==> src/rtl/mmio_gpio.sv <==
// Memory-mapped GPIO: output register with set/clear/toggle aliases, synchronised inputs,
// sticky rising-edge capture (write-1-to-clear) and a maskable registered interrupt.
module mmio_gpio #(
   parameter int                WIDTH       = 4,
   parameter logic [31:0]       BASE_ADDR   = 32'h0000_0054,
   parameter logic [WIDTH-1:0]  RESET_OUT   = '0,
   parameter int                SYNC_STAGES = 2
) (
   input  logic              clk,
   input  logic              reset,
   input  logic              memwrite,
   input  logic [31:0]       addr,
   input  logic [31:0]       wd,
   output logic [31:0]       rd,
   output logic              hit,
   input  logic [WIDTH-1:0]  gpio_in,
   output logic [WIDTH-1:0]  gpio_out,
   output logic              irq
);

   localparam logic [31:0] A_OUT  = BASE_ADDR;
   localparam logic [31:0] A_SET  = BASE_ADDR + 32'h04;
   localparam logic [31:0] A_CLR  = BASE_ADDR + 32'h08;
   localparam logic [31:0] A_TGL  = BASE_ADDR + 32'h0C;
   localparam logic [31:0] A_IN   = BASE_ADDR + 32'h10;
   localparam logic [31:0] A_EDGE = BASE_ADDR + 32'h14;
   localparam logic [31:0] A_IEN  = BASE_ADDR + 32'h18;

   logic sel_out, sel_set, sel_clr, sel_tgl, sel_in, sel_edge, sel_ien;
   logic [WIDTH-1:0] wdw;

   logic [SYNC_STAGES-1:0][WIDTH-1:0] sync_q;
   logic [WIDTH-1:0] sync, prev_q, rise;
   logic [WIDTH-1:0] out_q, out_d;
   logic [WIDTH-1:0] edge_q, edge_d, w1c_mask;
   logic [WIDTH-1:0] ien_q, ien_d;
   logic             irq_q;
   logic [WIDTH-1:0] rd_w;

   assign sel_out  = (addr == A_OUT);
   assign sel_set  = (addr == A_SET);
   assign sel_clr  = (addr == A_CLR);
   assign sel_tgl  = (addr == A_TGL);
   assign sel_in   = (addr == A_IN);
   assign sel_edge = (addr == A_EDGE);
   assign sel_ien  = (addr == A_IEN);

   assign hit = sel_out | sel_set | sel_clr | sel_tgl | sel_in | sel_edge | sel_ien;
   assign wdw = wd[WIDTH-1:0];

   // Input synchroniser; prev is one stage beyond the chain so rise is a single-cycle pulse.
   always_ff @(posedge clk or negedge reset) begin
      if (!reset) begin
         sync_q <= '0;
         prev_q <= '0;
      end else begin
         sync_q[0] <= gpio_in;
         for (int i = 1; i < SYNC_STAGES; i++)
            sync_q[i] <= sync_q[i-1];
         prev_q <= sync;
      end
   end

   assign sync = sync_q[SYNC_STAGES-1];
   assign rise = sync & ~prev_q;

   always_comb begin
      out_d = out_q;
      ien_d = ien_q;
      if (memwrite) begin
         if (sel_out) out_d = wdw;
         if (sel_set) out_d = out_q | wdw;
         if (sel_clr) out_d = out_q & ~wdw;
         if (sel_tgl) out_d = out_q ^ wdw;
         if (sel_ien) ien_d = wdw;
      end
   end

   // OR-ing rise after the clear makes a coincident capture win over the W1C.
   assign w1c_mask = (memwrite && sel_edge) ? wdw : '0;
   assign edge_d   = (edge_q & ~w1c_mask) | rise;

   always_ff @(posedge clk or negedge reset) begin
      if (!reset) begin
         out_q  <= RESET_OUT;
         edge_q <= '0;
         ien_q  <= '0;
         irq_q  <= 1'b0;
      end else begin
         out_q  <= out_d;
         edge_q <= edge_d;
         ien_q  <= ien_d;
         irq_q  <= |(edge_q & ien_q);
      end
   end

   assign gpio_out = out_q;
   assign irq      = irq_q;

   always_comb begin
      rd_w = '0;
      if (sel_out | sel_set | sel_clr | sel_tgl) rd_w = out_q;
      if (sel_in)   rd_w = sync;
      if (sel_edge) rd_w = edge_q;
      if (sel_ien)  rd_w = ien_q;
   end

   always_comb begin
      rd = '0;
      rd[WIDTH-1:0] = rd_w;
   end

endmodule

==> config.mk <==
export PLATFORM = asap7
export DESIGN_NAME = mmio_gpio
export DESIGN_NICKNAME = d
export VERILOG_FILES = /design/src/rtl/mmio_gpio.sv
export SDC_FILE = /design/constraint.sdc
export NUM_CORES = 1
export LEC_CHECK = 0
export BUFFER_PORTS_ARGS = -buffer_cell BUFx2_ASAP7_75t_R
export CAP_MARGIN = 5
export CORE_ASPECT_RATIO = 1.4
export CORE_MARGIN = 0.5
export CORE_UTILIZATION = 41
export CORNER = BC
export CTS_CLUSTER_DIAMETER = 10
export DETAILED_ROUTE_END_ITERATION = 12
export PLACE_DENSITY = 0.78
export SLEW_MARGIN = 25
export SYNTH_ARGS = -nofsm -noshare
export SYNTH_HDL_FRONTEND = slang
export SYNTH_SLANG_ARGS = --single-unit
==> constraint.sdc <==
# times in ps, capacitances in fF
create_clock -name clk -period 178 [get_ports clk]
set_input_delay 0 -clock clk [delete_from_list [all_inputs] [get_ports clk]]
set_output_delay 0 -clock clk [all_outputs]
set_load 0.5 [all_outputs]
# Word-level counts from Yosys, hierarchy flattened
# Index checks and enable logic that the tools add are counted.
dict set report op_classes {
  eq_ne 7
  n_mux 9
  n_bitwise 16
  n_reduce_logical 5
}
# operator n
set op_table {}
lappend op_table {{32-bit by 7-bit equality test with 1-bit output (second input constant)} 7}
lappend op_table {{4-bit 2-to-1 mux} 9}
lappend op_table {{4-bit bitwise AND} 4}
lappend op_table {{4-bit inverter} 3}
lappend op_table {{4-bit OR} 2}
lappend op_table {{1-bit OR} 6}
lappend op_table {{2-bit AND reduction} 2}
lappend op_table {{4-bit nonzero test} 1}
lappend op_table {{4-bit OR reduction} 1}
lappend op_table {{4-bit bitwise XOR} 1}
lappend op_table {{1-bit logical AND} 1}
dict set report totals {
  reg_bits 25
  in_bits 71
}

# Longest topological paths before layout
# Gate-level depths: netlist of the first run.
dict set report depth {
  word_depth 8
  ltp_mapped 7
  ltp_nobuf 6
}

# Least setup slack after synthesis of the first run
# OpenSTA, ideal clock, no wires.
dict set report synth_path {
  kind {input -> register}
  start {input addr[22]}
  end {register out_q[0], in the netlist gpio_out[0]}
  arrival_time_ps 173.2
  required_ps 172.8
  setup_slack_ps -0.4
  stages 7
  n_path_buf 1
  cell_sequence {OR4x1 -> OR5x1 -> OR3x1 -> BUFx6f -> OR4x1 -> OA211x2 -> AO21x2}
}
dict set report synth_between {
  elab_chain_cells 4
  word_cells_on_any_way 9
  classes_between {eq/ne: 4; mux: 3; reduce/logical: 2}
}
# item line_no
set synth_rtl {}
lappend synth_rtl {{from (decl)} 12} ;# input logic [31:0] addr,
lappend synth_rtl {{32-bit by 7-bit equality test with 1-bit output} 41} ;# assign sel_set = (addr == A_SET);
lappend synth_rtl {{4-bit 2-to-1 mux} 72} ;# if (sel_set) out_d = out_q | wdw;
lappend synth_rtl {{4-bit 2-to-1 mux} 73} ;# if (sel_clr) out_d = out_q & ~wdw;
lappend synth_rtl {{4-bit 2-to-1 mux} 74} ;# if (sel_tgl) out_d = out_q ^ wdw;
lappend synth_rtl {{to (signal assigned)} 90} ;# out_q <= out_d;
lappend synth_rtl {{to (decl)} 34} ;# logic [WIDTH-1:0] out_q, out_d;
# Several ways; a longest one is shown, not always the timed one.
# A chain may end at the register's enable or synchronous reset.

# Worst setup path after layout of the first run
dict set report layout_path {
  start {input addr[25]}
  end {output rd[3]}
}
dict set report layout_between {
  elab_chain_cells 8
  word_cells_on_any_way 14
  classes_between {eq/ne: 7; mux: 4; bitwise: 3}
}
# item line_no
set layout_rtl {}
lappend layout_rtl {{32-bit by 7-bit equality test with 1-bit output, on equally long branches} {40, 41}}
lappend layout_rtl {{1-bit OR (3 in series)} 102} ;# if (sel_out | sel_set | sel_clr | sel_tgl) rd_w = out_q;
lappend layout_rtl {{4-bit 2-to-1 mux} 102}
lappend layout_rtl {{4-bit 2-to-1 mux} 103} ;# if (sel_in) rd_w = sync;
lappend layout_rtl {{4-bit 2-to-1 mux} 104} ;# if (sel_edge) rd_w = edge_q;
lappend layout_rtl {{4-bit 2-to-1 mux *} 105} ;# if (sel_ien) rd_w = ien_q;
lappend layout_rtl {{to (decl)} 14} ;# output logic [31:0] rd,
# Every way passes the cells marked *; elsewhere a longest branch is shown, timed or not.

==> results of run 1 <==
layout make-up:
class,instances,area [sq um]
fill,329,22.0
multi-input combinational,93,10.1
sequential,25,9.48
timing repair buffer,93,7.13
tie,53,2.32
tap,64,1.87
inverter,19,0.831
clock buffer,3,0.219
clock inverter,1,0.0875
final timing paths:
path | from | endpoint | depth (start not counted) | slack, ps
max | addr[25] | rd[3] | 8 | 4
min | reset | sync_q[2] | 4 | 2
max reg2reg | gpio_out[2] | gpio_out[2] | 3 | 57
min reg2reg | sync_q[3] | sync[3] | 1 | 31
max in group asynchronous | reset | gpio_out[3] | 4 | 154
min in group clk | gpio_in[3] | sync_q[3] | 5 | 5
power by group through the flow:
stage / registers, mW / clock network, mW / logic [mW]
floorplan: 0.174 / 0 / 0.0400
global placement: 0.175 / 0 / 0.0569
detailed placement: 0.175 / 0 / 0.0575
CTS: 0.170 / 0.0956 / 0.0710
global route: 0.170 / 0.101 / 0.0760
finish: 0.170 / 0.0933 / 0.0720
metrics by stage:
stage | area, sq um | utilization
2_1_floorplan | 25.2 | -
3_3_place_gp | 29.0 | 0.537
3_5_place_dp | 29.0 | 0.537
4_1_cts | 31.9 | 0.589
5_1_grt | 32.1 | 0.593
6_report | 32.1 | 0.593
registers in the layout, indices dropped and copies added (netlist names):
name and flops:
gpio_out 4, prev_q 4, irq 1, sync_q 4, edge_q 4, ien_q 4
sync 4
routing by layer:
metal	routed length [um]	global-route usage	vias to the layer above	share of wire
M1	-	-	771	-
M5	14	0.0258	0	0.029
M3	250	0.196	153	0.52
M6	0	0	0	0
M2	162	0.164	1002	0.34
M7	0	0	-	0
M4	53	0.0200	27	0.11
what timing repair did:
item / CTS / global route
setup endpoints to repair: 4 / 4
resized for setup: 1 / 5
hold endpoints to repair: 41 / 0
setup buffers: 2 / 1
pin swaps: 4 / 7
hold buffers: 32 / 0
worst reg2reg max path: stages (launching register included):
cell         delay, ps
DFFASRHQNx1         52
OR4x1               27
OA211x2             26
AO21x2              18
cell usage after synthesis (all sizes together):
master,n
TIELO,1
OAI22,4
BUF,32
AND2,1
OR3,8
AOI21,8
NOR2,5
INV,19
OA22,4
AO21,16
OR4,11
AND4,2
AND5,5
OR5,3
DFFASRHQN,25
OAI21,4
OA21,4
NAND2,3
OA211,5
TIEHI,1
NOR3,1
OR2,5
OA33,4
kinds of logic (layout without fill, tap and decap cells):
logic type / after synthesis / after routing / synth area share
other: 2 / 53 / 0.00382
flip-flops: 25 / 25 / 0.413
AO/OA/AOI/OAI: 49 / 49 / 0.244
buffers and inverters: 51 / 116 / 0.141
AND/OR/NAND/NOR: 44 / 44 / 0.197
==> run metrics, run 1 <==
top-area cell type share of the netlist area 0.413; Synth-to-Final Area Change 39.9%; mapped cell area approximately 23 sq um; largest net degree at the start of global routing 26; antenna-violating nets left 0; drt pass-1 iters 3; commonest cells after routing, fill and taps aside BUFx2 (84), TIELOx1 (28), DFFASRHQNx1 (25), TIEHIx1 (25), INVx1 (19); CP Class in -> out; Worst Tran Pin Value 79.0 ps; clock network power share 0.279; most common cell after layout, fill and taps aside BUFx2; NetSw approximately 0.11 mW; WL/cell 1.37 um; die area ~70 sq um; worst hold path class in -> async; count of cell types in the netlist 26; Worst path max stage delay around 37 ps; total chip power 0.335 mW; slowest CP cell OR5x1; Leak Pwr around 17 nW; Max-slew headroom 0.753; Setup WS pre-CTS -15.7 ps; Final period util 0.980; final net count approximately 360; fin cells approximately 350; Yosys reg bits 25; Worst path top cell family by delay simple AND/OR/NAND/NOR gates; final setup fails 0; Clock Sinks 25; Clock Latency Late Sink 37 ps; RSZ-0062 raised after global routing false; Seq/Total Area, Yosys 0.413; Syn Area/Cell 0.134 sq um; Fmax about 5700 MHz; Die Y 9.85 um; first-pass GRT wire length roughly 780 um; share of cells above drive strength 1 0.443; crit path launch type primary input; slack of the critical path around 3.6 ps; Clock transition at path regs 33 ps; vias in the first global route just under 2,000; IO Pins approximately 110; Final Hold Fails 0; CTS tree done; DR vias around 2,000; Ant. Diodes 0; logic gate share of total power 0.215; PortBufs 52; Max Cap Violations 0; Mapped Cells 171; GRT Util Overall 0.0847; Initial Utilization 0.423; placed instance count ~310; Synth area leaders DFFASRHQNx1 (41%), BUFx2 (9.9%), OR4x1 (4.9%), AO21x1 (4.6%), AOI21x1 (4.1%); worst path bufs/invs 3; peak supply drop approximately 3000 uV; row count 32; WP data arrival 174 ps; Inserted Clock Buffers 3; DRT Wirelength ~480 um; YS warnings 1; dpl hpwl roughly 370 um; Core Footprint between 50 and 60 sq um; internal power between 0.2 and 0.25 mW; switching share of total power 0.316; DRC violations left 0; crit path cell chain BUFx2 -> OR4x1 -> OR5x1 -> OR3x2 -> BUFx6f -> OA33x2 -> OAI22x1 -> BUFx2; RePlAce Congestion a little over 0.5; crit-path max FO 4; Clock Tree Root BUFx2; Reg power frac 0.506; Via density 5.56; Worst EP required approximately 180 ps; skew final 3.10 ps; TNS Setup 0 ps; status complete, no violations; H-tree depth 1; Hold Slack 2.48 ps; GRT Residual Overflow 0; Pwr Density ~10,000 nW/um^2; Iter 0 DRT Violations 39; critical path endpoint category primary output; most frequent CP cell BUFx2; die width 7.32 um; Pins Over Slew Limit 0; clock tree buffer depth 2; Yosys top cell by area DFFASRHQNx1; shortest period the worst path allows ~170 ps
No activity file was read; power rests on OpenSTA's default activity.
==> run 2, diff against run 1 <==
- clock period: 178 -> 148 ps (I/O delays scaled with it)
==> run 2 against run 1 <==
Net effect: the flow now finishes with violations (setup timing); count of clock-buffer cells in the layout is the same; first-iteration DRC count grew 26%; hold slack lost 1.3 ps; via count grew 3.9%; utilization grew 2.2 points; critical path depth is the same; non-clock buffer count grew 6; clock skew grew 0.91 ps; setup slack lost 26 ps; routed wire length grew 5.4%; critical path type unchanged; largest power group unchanged; highest routed layer unchanged.
==> run metrics, run 2 (synthesized netlist as in run 1, its figures left out) <==
WL/cell roughly 1.4 um; Reg power frac 0.495; IO Pins between 100 and 150; peak supply drop 3340 uV; Via density 5.69; Final Hold Fails 0; logic gate share of total power 0.234; Worst EP required ~150 ps; Initial Utilization 0.423; Die Y approximately 9.8 um; vias in the first global route between 2,000 and 2,500; Clock Sinks 25; Worst Tran Pin Value a little under 80 ps; DRC violations left 0; switching share of total power 0.312; skew final about 4.0 ps; largest net degree at the start of global routing 26; Hold Slack 1.18 ps; crit-path max FO 5; worst hold path class in -> reg; final setup fails 12; Synth-to-Final Area Change 45.1%; dpl hpwl a little under 400 um; final net count ~370; Core Footprint between 50 and 60 sq um; die area ~72 sq um; CTS tree done; TNS Setup -166 ps; Inserted Clock Buffers 3; RePlAce Congestion 0.532; PortBufs 52; antenna-violating nets left 0; Util after Layout 0.614; CP Class in -> out; critical path endpoint category primary output; H-tree depth 1; Filler Cells Inserted 318; most common cell after layout, fill and taps aside BUFx2; status complete, but fails checks; WP data arrival approximately 170 ps; Fmax roughly 5900 MHz; die width between 7 and 8 um; internal power about 0.28 mW; Leak Pwr approximately 18 nW; Ant. Diodes 0; row count 32; share of cells above drive strength 1 0.461; clock network power share 0.271; failing checks setup timing; drt pass-1 iters 3; crit path launch type primary input; Iter 0 DRT Violations a little under 50; NetSw 0.128 mW; GRT Residual Overflow 0; RSZ-0062 raised after global routing true; DR vias 2,030; Pins Over Slew Limit 0; first-pass GRT wire length roughly 800 um; Pwr Density 12,400 nW/um^2; Final period util 1.15; GRT Util Overall 0.0878; commonest cells after routing, fill and taps aside BUFx2 (72), TIELOx1 (28), DFFASRHQNx1 (25), TIEHIx1 (25), BUFx3 (23); clock tree buffer depth 2; Clock transition at path regs ~32 ps; Clock Latency Late Sink roughly 37 ps; DRT Wirelength between 500 and 600 um; Clock Tree Root BUFx2; shortest period the worst path allows roughly 170 ps; Max-slew headroom 0.754; Max Cap Violations 0; slack of the critical path -22.8 ps
-- run 2: changes by cell type in the layout (fill, tap and decap cells not counted), sizes merged --
| cell | change |
|---|---|
| BUF | +6 |
-- run 2: layout make-up --
type,count,area (sq um),area share
timing repair buffer,99,8.06,0.242
tie,53,2.32,0.0697
multi-input combinational,93,10.4,0.313
sequential,25,9.48,0.285
inverter,19,0.831,0.0250
tap,64,1.87,0.0561
clock inverter,1,0.0875,0.00263
clock buffer,3,0.219,0.00658
-- run 2: path summary, 6_finish.rpt --
kind,startpoint,end,slack [ps],depth (start not counted)
worst min register to register,sync_q[0],sync[0],32,1
worst min-delay path,memwrite,ien_q[3],1,4
worst max-delay path,addr[9],rd[1],-23,8
min in group asynchronous,reset,irq,2,4
max in group asynchronous,reset,gpio_out[2],125,4
worst max register to register,gpio_out[2],gpio_out[2],27,3
-- run 2: repair_timing --
action                                  4_1_cts  5_1_grt
pin swaps                                    15        7
resized for setup                            21        5
hold buffers                                 28        0
endpoints found under the hold margin        41        0
setup buffers                                 3        2
endpoints found under the setup margin        8       12
-- run 2: metal layers --
layer  vias to the layer above  routed length [um]  GRT usage
M1                         783                   -          -
M2                        1068                 158      0.166
M3                         150                 282      0.211
M4                          29                  50     0.0134
M5                           0                  16     0.0282
M6                           0                   0          0
M7                           -                   0          0
-- run 2: power groups by stage --
stage               registers (mW)  clock network (mW)  logic [mW]
floorplan                    0.210                   0      0.0486
global placement             0.210                   0      0.0739
detailed placement           0.210                   0      0.0749
CTS                          0.204               0.115      0.0946
global route                 0.204               0.119       0.101
finish                       0.204               0.111      0.0964
-- run 2: critical path, stage by stage --
cell and delay [ps]:
BUFx6f 9, OR4x1 26, OR5x1 37, OR3x2 29, BUFx6f 15, OA33x2 29
OAI22x1 11, BUFx3 14
-- run 2: per-stage QoR --
step	instances	worst slack, ps	power, mW	instance area (sq um)
after floorplan	222	-23.7	0.258	25.4
after global placement	320	-45.2	0.284	29.9
after detailed placement	320	-46.6	0.285	29.9
after CTS	355	-22.9	0.413	33.0
after global routing	357	-25.9	0.425	33.3
final	357	-22.8	0.412	33.3
==> run 3, diff against run 2 <==
- CORE_UTILIZATION: 41 -> 40
- PLACE_DENSITY: 0.78 -> 0.77
==> run 3 against run 2 <==
Net effect: via count is 0.34% higher; sequential power hardly changed; utilization is 3.3 points lower; combinational power is 2% lower; the run still ends with setup timing unresolved; critical path type unchanged; clock skew is 1.9 ps lower; critical path depth is 1 lower; global-route usage hardly changed; non-clock buffer count is 3 lower; clock power hardly changed.
==> run metrics, run 3 (synthesized netlist as in run 1, its figures left out) <==
RSZ-0062 raised after global routing true; Worst Tran Pin Value a little over 80 ps; Ant. Diodes 0; clock tree buffer depth 2; failing checks setup timing; antenna-violating nets left 0; vias in the first global route around 2,000; internal power 0.281 mW; Pwr Density 12,500 nW/um^2; dpl hpwl around 400 um; Leak Pwr roughly 17 nW; row count 33; skew final 2.15 ps; Clock Sinks 25; FF-to-FF path depth 4; Core Footprint ~56 sq um; Iter 0 DRT Violations 62; IO Pins around 110; DRC violations left 0; die area between 70 and 80 sq um; switching share of total power 0.315; Final period util 1.16; final net count ~360; Die Y between 9 and 10 um; GRT Util Overall 0.0874; CTS tree done; DR vias 2,037; share of cells above drive strength 1 0.455; critical path endpoint category primary output; Worst EP required ~150 ps; CP Class in -> out; slack of the critical path -23.3 ps; Inserted Clock Buffers 3; M3 wire length 285 um; Via density 5.72; Pins Over Slew Limit 0; Reg power frac 0.497; final setup fails 8; Max-slew headroom 0.743; status complete, but fails checks; worst reg2reg path startpoint gpio_out[0]; worst hold path class in -> async; NetSw roughly 0.13 mW; routed wl M4 51 um; Initial Utilization 0.407; logic gate share of total power 0.231; total chip power just over 0.4 mW; Clock Latency Late Sink ~36 ps; WL/cell 1.43 um; Clock Tree Root BUFx2; crit path launch type primary input; die width roughly 7.4 um; crit-path max FO 6; largest net degree at the start of global routing 26; shortest period the worst path allows around 170 ps; WP data arrival around 170 ps; r2r setup slk around 19 ps; Final Hold Fails 0; WL M2 ~160 um; drt pass-1 iters 3; PortBufs 52; CP startpoint addr[22]; peak supply drop around 3500 uV; first-pass GRT wire length 816 um; Synth-to-Final Area Change 42.9%; Fmax approximately 5800 MHz; most common cell after layout, fill and taps aside BUFx2; clock network power share 0.272; GRT Residual Overflow 0; H-tree depth 1; TNS Setup -129 ps; commonest cells after routing, fill and taps aside BUFx2 (74), TIELOx1 (28), DFFASRHQNx1 (25), TIEHIx1 (25), BUFx3 (22); Top Metal Used M5; RePlAce Congestion between 0.5 and 0.6; DRT Wirelength roughly 510 um; Max Cap Violations 0; Clock transition at path regs roughly 32 ps
==> run 3: changes by cell type in the layout (fill, tap and decap cells not counted), sizes merged <==
| cell | change |
|---|---|
| BUF | -3 |
==> run 3: repair_timing <==
action / 4_1_cts / 5_1_grt
pin swaps: 9 / 6
endpoints found under the hold margin: 41 / 0
gates resized for setup: 14 / 3
gates cloned: 0 / 0
hold buffers: 28 / 0
setup buffers: 1 / 2
endpoints found under the setup margin: 8 / 8
==> run 3: power by group through the flow <==
stage,combinational (mW),sequential [mW],clock (mW)
after floorplan,0.0486,0.210,0
after global placement,0.0740,0.210,0
after detailed placement,0.0747,0.210,0
after CTS,0.0927,0.204,0.115
after global routing,0.0994,0.204,0.121
final,0.0948,0.204,0.112
==> run 3: critical path, cell delays in order <==
cell     delay (ps)
BUFx2            11
OR4x1            25
OR5x1            35
OR3x2            33
OR4x2            39
OAI22x1          12
BUFx3            15
==> run 3: worst paths after layout <==
| path | end |
|---|---|
| worst min-delay path | irq |
| worst min register to register | sync[3] |
| max in group asynchronous | prev_q[0] |
| worst max-delay path | rd[2] |
| worst max register to register | gpio_out[0] |
| min in group clk | ien_q[3] |
==> run 3: layout make-up <==
type	instances	area, sq um
Fill cell	323	23.5
Tie cell	53	2.32
Timing Repair Buffer	96	7.51
Multi-Input combinational cell	93	10.4
Clock buffer	3	0.219
Sequential cell	25	9.48
Tap cell	66	1.92
Clock inverter	1	0.0875
Inverter	19	0.831
==> run 3: metrics by stage <==
stage           util  cells  worst slack (ps)  cell area [sq um]  hold WS (ps)
5_1_grt        0.582    356             -26.0               32.8          1.21
4_1_cts        0.578    354             -24.0               32.5         0.790
2_1_floorplan      -    222             -23.7               25.4         -16.9
3_5_place_dp   0.530    321             -45.6               29.8          1.11
6_report       0.582    356             -23.3               32.8          2.16
3_3_place_gp   0.530    321             -44.5               29.8          1.02
==> run 3: routing by layer <==
metal  vias to the layer above  GRT usage
M7                           -          0
M6                           0          0
M5                           0     0.0200
M4                          27     0.0175
M3                         159      0.208
M2                        1074      0.171
M1                         777          -
